<file path="config.mk">
export PLATFORM = ihp-sg13g2
export DESIGN_NAME = seg7_scan_decoder_flat
export DESIGN_NICKNAME = d
export VERILOG_FILES = /design/src/rtl/seg7_scan_decoder_if.sv /design/src/rtl/seg7_scan_decoder.sv /design/src/flat_wrapper.sv
export SDC_FILE = /design/constraint.sdc
export NUM_CORES = 1
export LEC_CHECK = 0
export BUFFER_PORTS_ARGS = -buffer_cell sg13g2_buf_2
export CAP_MARGIN = 20
export CORE_MARGIN = 20
export CORE_UTILIZATION = 52
export CTS_BUF_LIST = sg13g2_buf_16
export DETAILED_ROUTE_END_ITERATION = 8
export PLACE_DENSITY = 0.76
export SYNTH_ARGS = -nofsm -noshare
export SYNTH_HDL_FRONTEND = slang
export SYNTH_SLANG_ARGS = --single-unit
</file>
<file path="constraint.sdc">
create_clock -name clk -period 3.3 [get_ports clk]
set_clock_uncertainty 0.05 [all_clocks]
set_input_delay 0.66 -clock clk [delete_from_list [all_inputs] [get_ports clk]]
set_output_delay 0.66 -clock clk [all_outputs]
set_load 0.01 [all_outputs]
</file>
<file path="src/rtl/seg7_scan_decoder_if.sv">
// Bus between a multiplexed 7-segment driver and the scan decoder that reads it back.
// seg7s is a level-sampled bus with no valid/ready handshake; the decoder qualifies it by stability. All outputs are registered. frame_done and scan_err are single-cycle pulses.
interface seg7_scan_decoder_if;
    logic [15:0] seg7s;
    logic [31:0] digits;
    logic [7:0]  dps;
    logic [7:0]  blank;
    logic [7:0]  glyph_err;
    logic        frame_done;
    logic        scan_err;

    modport master (
        output seg7s,
        input  digits, dps, blank, glyph_err, frame_done, scan_err
    );

    modport slave (
        input  seg7s,
        output digits, dps, blank, glyph_err, frame_done, scan_err
    );
endinterface

</file>
<file path="src/rtl/seg7_scan_decoder.sv">
// Rebuilds the eight hex digits shown by a multiplexed 7-segment driver.
// A slot is captured once, after it has been stable for SETTLE consecutive cycles.
module seg7_scan_decoder #(
    parameter int SETTLE = 4,
    parameter int CW     = 8
) (
    input logic                 clk,
    input logic                 reset,
    seg7_scan_decoder_if.slave  bus
);
    logic [15:0]   r_s_q;
    logic [CW-1:0] r_cnt;
    logic [7:0]    r_seen;
    logic [31:0]   r_digits;
    logic [7:0]    r_dps;
    logic [7:0]    r_blank;
    logic [7:0]    r_glyph_err;
    logic          r_frame_done;
    logic          r_scan_err;

    logic [6:0] w_segs;
    logic [7:0] w_an_low;
    logic [3:0] w_hex;
    logic       w_legal;
    logic       w_blank;
    logic [2:0] w_idx;
    logic       w_one_hot;
    logic       w_multi;
    logic       w_stable;
    logic       w_capture;
    logic [7:0] w_seen_next;

    assign w_segs   = ~r_s_q[15:9];
    assign w_an_low = ~r_s_q[7:0];
    assign w_blank  = (w_segs == 7'b0000000);

    always_comb begin
        w_hex   = 4'h0;
        w_legal = 1'b1;
        case (w_segs)
            7'b1111110: w_hex = 4'h0;
            7'b0110000: w_hex = 4'h1;
            7'b1101101: w_hex = 4'h2;
            7'b1111001: w_hex = 4'h3;
            7'b0110011: w_hex = 4'h4;
            7'b1011011: w_hex = 4'h5;
            7'b1011111: w_hex = 4'h6;
            7'b1110000: w_hex = 4'h7;
            7'b1111111: w_hex = 4'h8;
            7'b1111011: w_hex = 4'h9;
            7'b1110111: w_hex = 4'hA;
            7'b0011111: w_hex = 4'hB;
            7'b1001110: w_hex = 4'hC;
            7'b0111101: w_hex = 4'hD;
            7'b1001111: w_hex = 4'hE;
            7'b1000111: w_hex = 4'hF;
            default:    w_legal = 1'b0;
        endcase
    end

    always_comb begin
        w_idx = 3'd0;
        for (int i = 0; i < 8; i++) begin
            if (w_an_low[i]) w_idx = 3'(i);
        end
    end

    assign w_one_hot   = (w_an_low != 8'h00) && ((w_an_low & (w_an_low - 8'd1)) == 8'h00);
    assign w_multi     = (w_an_low != 8'h00) && !w_one_hot;
    assign w_stable    = (bus.seg7s == r_s_q);
    // The capture edge is the one that moves the counter onto SETTLE; it then holds there.
    assign w_capture   = w_stable && (r_cnt == CW'(SETTLE - 1));
    assign w_seen_next = r_seen | w_an_low;

    always_ff @(posedge clk or posedge reset) begin
        if (reset) begin
            r_s_q        <= '0;
            r_cnt        <= '0;
            r_seen       <= '0;
            r_digits     <= '0;
            r_dps        <= '0;
            r_blank      <= '0;
            r_glyph_err  <= '0;
            r_frame_done <= 1'b0;
            r_scan_err   <= 1'b0;
        end else begin
            r_s_q        <= bus.seg7s;
            r_frame_done <= 1'b0;
            r_scan_err   <= 1'b0;
            if (!w_stable) begin
                r_cnt <= '0;
            end else if (r_cnt < CW'(SETTLE)) begin
                r_cnt <= r_cnt + 1'b1;
            end
            if (w_capture && w_one_hot) begin
                r_digits[{w_idx, 2'b00} +: 4] <= (w_legal && !w_blank) ? w_hex : 4'h0;
                r_dps[w_idx]       <= ~r_s_q[8];
                r_blank[w_idx]     <= w_blank;
                r_glyph_err[w_idx] <= !w_legal && !w_blank;
                if (w_seen_next == 8'hFF) begin
                    r_frame_done <= 1'b1;
                    r_seen       <= '0;
                end else begin
                    r_seen <= w_seen_next;
                end
            end else if (w_capture && w_multi) begin
                r_scan_err <= 1'b1;
            end
        end
    end

    assign bus.digits     = r_digits;
    assign bus.dps        = r_dps;
    assign bus.blank      = r_blank;
    assign bus.glyph_err  = r_glyph_err;
    assign bus.frame_done = r_frame_done;
    assign bus.scan_err   = r_scan_err;
endmodule

</file>
<file path="src/flat_wrapper.sv">
// flat-port wrapper written by rule: the top's interface ports become plain ports
module seg7_scan_decoder_flat 
#(
    parameter int SETTLE = 4,
    parameter int CW     = 8
)
  (clk, reset, bus_seg7s, bus_digits, bus_dps, bus_blank, bus_glyph_err, bus_frame_done, bus_scan_err);
  seg7_scan_decoder_if bus_i ();
  input logic clk;
  input logic reset;
  input wire logic [$bits(bus_i.seg7s)-1:0] bus_seg7s;
  output wire logic [$bits(bus_i.digits)-1:0] bus_digits;
  output wire logic [$bits(bus_i.dps)-1:0] bus_dps;
  output wire logic [$bits(bus_i.blank)-1:0] bus_blank;
  output wire logic [$bits(bus_i.glyph_err)-1:0] bus_glyph_err;
  output wire logic [$bits(bus_i.frame_done)-1:0] bus_frame_done;
  output wire logic [$bits(bus_i.scan_err)-1:0] bus_scan_err;
  assign bus_i.seg7s = bus_seg7s;
  assign bus_digits = bus_i.digits;
  assign bus_dps = bus_i.dps;
  assign bus_blank = bus_i.blank;
  assign bus_glyph_err = bus_i.glyph_err;
  assign bus_frame_done = bus_i.frame_done;
  assign bus_scan_err = bus_i.scan_err;
  seg7_scan_decoder #(.SETTLE(SETTLE), .CW(CW)) u_core (.clk(clk), .reset(reset), .bus(bus_i));
endmodule
</file>
==> summary.txt, run 1 <==
Die height -> 161 um
P_sw -> 0.000393 W
Hold buffer count at cts -> 0
Crit path from -> bus_seg7s[6]
Post-DRT Antenna Nets -> 0
Flop-to-flop setup slack -> 1.23 ns
VDD IR max -> 4.48 mV
Total negative slack -> 0 ns
TritonCTS buffer count -> 17
Final HPWL DP -> 11100 um
Layout area overhead -> 18.8%
Fraction of layout cells with a size suffix above 1 -> 0.184
Synth top area cells -> dfrbpq_1, o21ai_1, nand2_1
# DRC -> 0
Final setup fails -> 0
F_max -> 0.456 GHz
Critical Path Max Stage Delay -> 0.51 ns
DR WL Metal4 -> 293 um
Max-fanout violation count -> 1
CTS tree -> built
Wire length on Metal3 -> 6600 um
Final nets -> 524
Gpl congestion -> 0.523
Initial Util -> 0.537
Failing checks -> max-fanout violations
H-tree depth -> 4
R2R Path End -> u_core.bus.blank[3]$_DFFE_PP0P_
Number of port buffers -> 75
Tmin final -> 2.19 ns
Crit-path cells -> buf_2 > xnor2_1 > nand4_1 > nor4_2 > and3_1 > nand4_1 > mux2_1
Period utilisation layout -> 0.664
Setup Crit Path Kind -> primary input to flip-flop
Ys Warns -> 1
Cell row count -> 31
Flops & latches, synth -> 90
1st-iter DRT viols -> 158
Critical Path AT -> 2.23 ns
Element type at the critical path end -> flip-flop
Vias per cell -> 6.46
Mapped cell area -> 7580 um^2
Leak pwr -> 378 nW
Die area -> 25800 um^2
FF-to-FF path depth -> 6
Status -> complete, but fails checks
Crit path required time -> 3.34 ns
Mux cell area share after synthesis -> 0.0455
Cell depth of the worst min-delay path -> 1
Congestion Overflow GR -> 0
First-pass GRT wire length -> 23100 um
Cell mode on critical path -> nand4_1
Mapped Avg Cell Area -> 18.8 um^2
Cells after Synth -> 404
Clock-pin slew on the worst setup and hold paths -> 0.02 ns
Seq/Total Area, Yosys -> 0.581
Syn_nets -> 422
Hold/Removal Path Class -> flip-flop to flip-flop
WL/cell -> 28.6 um
Clock share of power -> 0.408
Main combinational cell family by area after synthesis -> simple AND/OR/NAND/NOR gates
Clock Path Buffers -> 2
Metal2 wire length -> 7700 um
Non-Filler Instances -> 510
Sw frac -> 0.149
Slew @ Worst Pin -> 0.616 ns
Die W -> 161 um
Sequential power share -> 0.561
Inst Count DP -> 487
N_diodes -> 0
Area fraction of the dominant cell type after synthesis -> 0.581
CP Launch Type -> primary input
Crit path max fanout -> 7
Routed Wire Length -> 14600 um
IO Pins -> 76
TritonRoute pass-1 iters -> 4
Reg-to-Reg Start -> u_core.r_s_q[3]$_DFF_PP0_
Pwr per Cell Area -> 293 nW/um^2
Worst-Skew Late Latency -> 0.21 ns
Unique masters post-synth -> 30
Pin count of the biggest net entering global routing -> 17
Hold Violations, Final -> 0
Resized cells post-CTS -> 0
# Max-Cap Violations -> 0
Slowest cell on crit path -> nand4_1
Combinational share of power -> 0.030
Setup bufs post-CTS -> 0
Complex-gate fraction of the synthesized area -> 0.0952
Tap Cells -> 0
Internal -> 0.00225 W
Antenna violations before repair -> 0
Final slew viol count -> 0
Clk root buf -> buf_16
Overall Global Routing Usage -> 0.0783
Post-synthesis simple-gate area fraction -> 0.188
Synth area leader -> dfrbpq_1
Via count -> 3297
Crit path capture -> u_core.bus.blank[3]$_DFFE_PP0P_
Slew margin rel. -> 0.754
Core area -> 14100 um^2
XOR/XNOR share of the synthesized area -> 0.0364
RSZ-0062 raised after global routing -> false
CTS Sinks -> 90
Vias in the first global route -> 3486
-- synthesized netlist by cell type --
library cell and instances:
dfrbpq_1 90, nand2_1 48, o21ai_1 42, nor2_1 23
a21oi_1 20, mux2_1 19, nand4_1 19, inv_1 18
xnor2_1 18, buf_1 15, and2_1 11, nand2b_1 11
nand3_1 10, a21o_1 6, and3_1 6, buf_8 6
nor4_1 6, a22oi_1 5, buf_2 5, and4_1 4
nor2b_1 4, or2_1 4, nor3_1 3, a221oi_1 2
nand3b_1 2, nor4_2 2, or4_1 2, buf_4 1
or3_1 1, xor2_1 1
-- cells by family (layout without fill, tap and decap cells) --
group	count (synthesis)	count (layout)
DFF	90	90
xor gates and xnor gates	19	19
muxes	19	19
buffers and inverters	45	151
and+or+nand+nor	156	156
AOI/OAI and AO/OA	75	75
-- placed cells by master (no fill, tap or decap) --
cell      count
buf_2        75
a21o_1        6
nor2_1       23
a22oi_1       5
nor4_1        6
or3_1         1
and3_1        6
nand2_1      48
and2_1       11
and4_1        4
xnor2_1      18
nand4_1      19
nor2b_1       4
a21oi_1      20
a221oi_1      2
buf_1        35
nor3_1        3
buf_16       17
nand2b_1     11
dfrbpq_1     90
nor4_2        2
mux2_1       19
nand3_1      10
or4_1         2
or2_1         4
xor2_1        1
inv_1        24
o21ai_1      42
nand3b_1      2
-- area by class of cell --
cell class,count,area (um^2)
fill,704,5110
sequential,90,4410
multi-input combinational,269,2770
timing repair buffer,110,934
clock buffer,17,771
inverter,18,98.0
clock inverter,6,32.7
-- how the worst min path moves through the flow --
stage | start | endpoint | slack (ns)
floorplan | u_core.r_cnt[3]$_DFFE_PP0P_ | u_core.r_cnt[3]$_DFFE_PP0P_ | 0.20
global placement | u_core.r_cnt[6]$_DFFE_PP0P_ | u_core.r_cnt[6]$_DFFE_PP0P_ | 0.22
detailed placement | u_core.r_cnt[3]$_DFFE_PP0P_ | u_core.r_cnt[3]$_DFFE_PP0P_ | 0.22
CTS | u_core.r_cnt[3]$_DFFE_PP0P_ | u_core.r_cnt[3]$_DFFE_PP0P_ | 0.23
global route | u_core.r_cnt[3]$_DFFE_PP0P_ | u_core.r_cnt[3]$_DFFE_PP0P_ | 0.23
finish | u_core.r_cnt[3]$_DFFE_PP0P_ | u_core.r_cnt[3]$_DFFE_PP0P_ | 0.22
-- flip-flops by register name, summed over array words and instances (netlist names) --
name and flops:
u_core.bus.scan_err 1, u_core.r_cnt 8, u_core.r_seen 8, u_core.r_s_q 16, u_core.bus.blank 8, u_core.bus.dps 8
u_core.bus.frame_done 1, u_core.bus.digits 32, u_core.bus.glyph_err 8
-- worst max-delay path, delay by kind of cell --
kind                      cells  cell delay, ns
buffers and inverters         1            0.06
and+or+nand+nor               4            1.18
xor gates and xnor gates      1            0.08
muxes                         1            0.25
-- through the flow --
step	power (W)	utilization	setup slack, ns	hold WS, ns	area (um^2)
2_1_floorplan	0.00155	-	0.827	0.204	7580
3_3_place_gp	0.00157	0.581	0.904	0.217	8210
3_5_place_dp	0.00157	0.581	0.876	0.220	8210
4_1_cts	0.00265	0.638	1.09	0.226	9010
5_1_grt	0.00269	0.638	0.959	0.231	9010
6_report	0.00264	0.638	1.11	0.222	9010
-- power groups by stage --
stage | clock (W) | combinational [W] | sequential, W
detailed placement | 0 | 0.0000781 | 0.00149
global route | 0.00112 | 0.0000877 | 0.00148
CTS | 0.00109 | 0.0000789 | 0.00148
finish | 0.00108 | 0.0000793 | 0.00148
floorplan | 0 | 0.0000602 | 0.00149
global placement | 0 | 0.0000754 | 0.00149
-- per-layer routing --
metal | up-vias | track usage | share of wire
Metal5 | - | 0 | 0
Metal4 | 0 | 0.000527 | 0.020
Metal3 | 78 | 0.124 | 0.45
Metal2 | 1545 | 0.197 | 0.53
Metal1 | 1674 | - | -
Power figures use the tool's default switching activity.
==> run 2, diff against run 1 <==
Clock period 3.3 ns to 2.15 ns, I/O delays scaled along.
==> run 2 against run 1 <==
- the run still ends with max-fanout violations unresolved
- die area unchanged
- combinational power up 58%
- critical endpoint is now u_core.bus.digits[11]$_DFFE_PP0P_
- critical path depth unchanged
- sequential share of layout area down 0.45 points
- core utilization up 0.59 points
- largest cell class unchanged
- power up 54%
- global-route usage down 0.061 points
==> summary.txt, run 2 (synthesis results as in run 1) <==
Die area -> 25800 um^2
Max-fanout violation count -> 1
Most common cell after layout, fill and taps aside -> dfrbpq_1
Vias per cell -> 6.33
Number of port buffers -> 75
Final setup fails -> 0
RSZ-0062 raised after global routing -> false
Total negative slack -> 0 ns
Failing checks -> max-fanout violations
Final nets -> 533
Routed Wire Length -> 14300 um
Tmin final -> 1.85 ns
Die height -> 161 um
Period utilisation layout -> 0.862
# DRC -> 0
Hold buffer count at cts -> 0
Pin count of the biggest net entering global routing -> 17
Pwr per Cell Area -> 446 nW/um^2
VDD IR max -> 8.15 mV
Clock share of power -> 0.409
Gpl congestion -> 0.524
Dpl ws -> 0.194 ns
Via count -> 3286
H-tree depth -> 4
Post-DRT Antenna Nets -> 0
TritonCTS buffer count -> 17
Storage cell area -> 4410 um^2
TritonRoute pass-1 iters -> 4
Final slew viol count -> 0
WL/cell -> 27.6 um
Fillcell total -> 668
Die W -> 161 um
First-pass GRT wire length -> 22600 um
Setup bufs post-CTS -> 0
P_sw -> 0.000604 W
1st-iter DRT viols -> 169
Final WS setup -> 0.297 ns
Vias in the first global route -> 3344
Core area -> 14100 um^2
CTS tree -> built
Most frequent cells in the layout -> dfrbpq_1, buf_2, nand2_1, o21ai_1, buf_1
Combinational share of power -> 0.031
Cell row count -> 31
Footprint of the multi-input gates -> 2770 um^2
Tap Cells -> 0
Status -> complete, but fails checks
CP Launch Type -> flip-flop
Antenna violations before repair -> 0
Leak pwr -> 381 nW
Sequential power share -> 0.560
Final HPWL DP -> 10900 um
Clock-pin slew on the worst setup and hold paths -> 0.02 ns
IO Pins -> 76
Element type at the critical path end -> flip-flop
F_max -> 0.540 GHz
CTS Sinks -> 90
Initial Util -> 0.537
Internal -> 0.00345 W
Sw frac -> 0.149
N_diodes -> 0
Critical Path AT -> 1.89 ns
Hold Violations, Final -> 0
# Max-Cap Violations -> 0
Slew margin rel. -> 0.844
Clock Path Buffers -> 2
Clk root buf -> buf_16
Hold/Removal Path Class -> flip-flop to flip-flop
Overall Global Routing Usage -> 0.0777
Crit path required time -> 2.19 ns
Setup Crit Path Kind -> flip-flop to flip-flop
Fraction of layout cells with a size suffix above 1 -> 0.195
Slew @ Worst Pin -> 0.390 ns
Congestion Overflow GR -> 0
Worst-Skew Late Latency -> 0.21 ns
Resized cells post-CTS -> 0
Layout area overhead -> 19.9%
Crit path max fanout -> 8
Largest register FFs -> 32
==> run 2: cell types whose count changed in the layout (fill, tap and decap cells not counted) <==
cell | before | now
buf_2 | 75 | 80
buf_1 | 35 | 38
buf_4 | 0 | 1
inv_1 | 24 | 23
inv_2 | 0 | 1
==> run 2: metal layers <==
| metal | wire (um) | vias to the layer above | part of all wire | global-route usage |
|---|---|---|---|---|
| Metal5 | 0 | - | 0 | 0 |
| Metal4 | 392 | 0 | 0.027 | 0 |
| Metal3 | 6530 | 85 | 0.46 | 0.124 |
| Metal2 | 7420 | 1510 | 0.52 | 0.195 |
| Metal1 | - | 1691 | - | - |
==> run 2: layout make-up <==
type	instances	share of cell area
flip-flops and latches	90	0.485
multi-input cells	269	0.304
repair buffers	119	0.112
clock buffers	17	0.0848
inverters	18	0.0110
clock inverters	6	0.00359
==> run 2: final timing paths <==
| path | start | end | slack, ns | cells after the start |
|---|---|---|---|---|
| max in group asynchronous | reset | u_core.bus.digits[14]$_DFFE_PP0P_ | 1.07 | 5 |
| min reg2reg | u_core.r_cnt[5]$_DFFE_PP0P_ | u_core.r_cnt[5]$_DFFE_PP0P_ | 0.22 | 1 |
| max reg2reg | u_core.r_s_q[2]$_DFF_PP0_ | u_core.bus.digits[11]$_DFFE_PP0P_ | 0.30 | 7 |
| min in group asynchronous | reset | u_core.r_s_q[7]$_DFF_PP0_ | 0.55 | 3 |
| min | u_core.r_cnt[5]$_DFFE_PP0P_ | u_core.r_cnt[5]$_DFFE_PP0P_ | 0.22 | 1 |
| max | u_core.r_s_q[2]$_DFF_PP0_ | u_core.bus.digits[11]$_DFFE_PP0P_ | 0.30 | 7 |
==> run 2: worst max-delay path, stage by stage, from the launching register on <==
cell and delay [ns]:
dfrbpq_1 0.28, nand4_1 0.24, nand3_1 0.09, nand4_1 0.36, and3_1 0.18, nand4_1 0.04
buf_1 0.25, mux2_1 0.23
==> run 2: power groups by stage <==
stage,Combinational (W),Clock [W],Sequential [W]
floorplan,0.0000925,0,0.00228
global placement,0.000120,0,0.00229
detailed placement,0.000124,0,0.00229
CTS,0.000125,0.00168,0.00227
global route,0.000137,0.00175,0.00227
finish,0.000125,0.00166,0.00227
==> run 2: metrics by stage <==
step,power [W],cell area [um^2],utilization,std cells,hold WS (ns)
global placement,0.00241,8290,0.587,496,0.217
CTS,0.00407,9090,0.644,519,0.224
floorplan,0.00238,7580,-,404,0.204
global route,0.00415,9090,0.644,519,0.236
finish,0.00405,9090,0.644,519,0.220
detailed placement,0.00241,8290,0.587,496,0.217
==> run 3, diff against run 2 <==
Settings changed: CORE_MARGIN 20 to unset.
==> run 3 against run 2 <==
- critical endpoint is now u_core.bus.glyph_err[6]$_DFFE_PP0P_
- first-iteration DRC count is 5.3% higher
- largest cell class unchanged
- cell area increased by 0.16%
- sequential power is essentially flat
- clock power barely moved
- count of clock-buffer cells in the layout stayed put
- flip-flop and latch count stayed put
- maximum frequency up 1.9%
- die area down 6.1%
- routed wire length rose by 0.61%
- combinational power is essentially flat
- register-to-register slack better by 0.03 ns
- the flow still finishes with violations (max-fanout violations)
==> summary.txt, run 3 (synthesis results as in run 1) <==
F_max -> 0.550 GHz
CP Launch Type -> flip-flop
Failing checks -> max-fanout violations
Resized cells post-CTS -> 0
Via count -> 3252
Clock Path Buffers -> 2
H-tree depth -> 4
Crit path max fanout -> 8
Crit path required time -> 2.18 ns
First-pass GRT wire length -> 23100 um
Status -> complete, but fails checks
Tap Cells -> 0
Leak pwr -> 376 nW
Most common cell after layout, fill and taps aside -> dfrbpq_1
Final setup fails -> 0
CTS tree -> built
Hold/Removal Path Class -> flip-flop to flip-flop
IO Pins -> 76
Setup bufs post-CTS -> 0
N_diodes -> 0
Final core utilization -> 0.645
Die area -> 24300 um^2
1st-iter DRT viols -> 178
Routed Wire Length -> 14400 um
WL/cell -> 27.6 um
Slew @ Worst Pin -> 0.431 ns
Most frequent cells in the layout -> dfrbpq_1, buf_2, nand2_1, o21ai_1, buf_1
Vias in the first global route -> 3397
Clock-pin slew on the worst setup and hold paths -> 0.02 ns
Number of port buffers -> 75
Final HPWL DP -> 11100 um
Vias per cell -> 6.23
Fillcell total -> 686
Area post-placement -> 8300 um^2
Critical Path AT -> 1.85 ns
Period utilisation layout -> 0.845
Layout area overhead -> 20.1%
Hold WS -> 0.219 ns
Total negative slack -> 0 ns
Cell row count -> 31
Post-DRT Antenna Nets -> 0
Design area -> 9110 um^2
Final slew viol count -> 0
Final nets -> 536
Congestion Overflow GR -> 0
Antenna violations before repair -> 0
Largest register FFs -> 32
Core area -> 14100 um^2
Fraction of layout cells with a size suffix above 1 -> 0.192
TritonRoute pass-1 iters -> 5
Die height -> 156 um
Die W -> 156 um
RSZ-0062 raised after global routing -> false
VDD IR max -> 16.0 mV
# DRC -> 0
Max-fanout violation count -> 1
Setup Crit Path Kind -> flip-flop to flip-flop
Hold buffer count at cts -> 0
Initial Util -> 0.537
# Max-Cap Violations -> 0
Pin count of the biggest net entering global routing -> 17
Worst-Skew Late Latency -> 0.22 ns
Pwr per Cell Area -> 444 nW/um^2
Overall Global Routing Usage -> 0.0838
TritonCTS buffer count -> 17
Element type at the critical path end -> flip-flop
CTS Sinks -> 90
Clk root buf -> buf_16
Slew margin rel. -> 0.828
Hold Violations, Final -> 0
Gpl congestion -> 0.503
Tmin final -> 1.82 ns
[run 3: changes by cell type in the layout (fill, tap and decap cells not counted)]
cell / previous run / this run
buf_1: 38 / 42
buf_4: 1 / 0
[run 3: final timing paths]
kind                                             start                                  end  slack (ns)  cells past startpoint
setup / recovery             u_core.r_s_q[6]$_DFF_PP0_  u_core.bus.glyph_err[6]$_DFFE_PP0P_        0.33                      7
hold / removal             u_core.r_cnt[6]$_DFFE_PP0P_          u_core.r_cnt[6]$_DFFE_PP0P_        0.22                      1
setup reg to reg             u_core.r_s_q[6]$_DFF_PP0_  u_core.bus.glyph_err[6]$_DFFE_PP0P_        0.33                      7
hold reg to reg            u_core.r_cnt[6]$_DFFE_PP0P_          u_core.r_cnt[6]$_DFFE_PP0P_        0.22                      1
max in group asynchronous                        reset        u_core.bus.dps[6]$_DFFE_PP0P_        1.06                      5
min in group asynchronous                        reset            u_core.r_s_q[1]$_DFF_PP0_        0.43                      2
[run 3: power breakdown]
group / switching (W) / internal (W)
registers: 0.0000152 / 0.00226
clock network: 0.000499 / 0.00115
logic: 0.0000806 / 0.0000462
[run 3: cell type report]
cell class                      instances  area (um^2)  share of cell area
Inverter                               18         99.8              0.0110
Multi-Input combinational cell        269         2770               0.304
Clock buffer                           17          771              0.0847
Sequential cell                        90         4410               0.484
Timing Repair Buffer                  122         1030               0.113
Clock inverter                          6         32.7             0.00359
[run 3: per-stage QoR]
step	setup slack [ns]	total power (W)	std cells
2_1_floorplan	0.446	0.00238	404
6_report	0.332	0.00404	522
5_1_grt	0.131	0.00414	522
3_5_place_dp	0.171	0.00241	499
3_3_place_gp	0.206	0.00241	499
4_1_cts	0.337	0.00406	522
[run 3: per-layer routing]
layer	vias up	global-route usage	routed length, um	share of wire
Metal3	61	0.128	6230	0.43
Metal2	1491	0.216	7930	0.55
Metal4	0	0.00113	266	0.018
Metal1	1700	-	-	-
Metal5	-	0	0	0
[run 3: worst max-delay path, cell delays in order, from the launching register on]
cell and delay [ns]:
dfrbpq_1 0.28, xnor2_1 0.14, nand4_1 0.16, nor4_2 0.33, nand4_1 0.25, buf_1 0.18
buf_1 0.17, o21ai_1 0.12
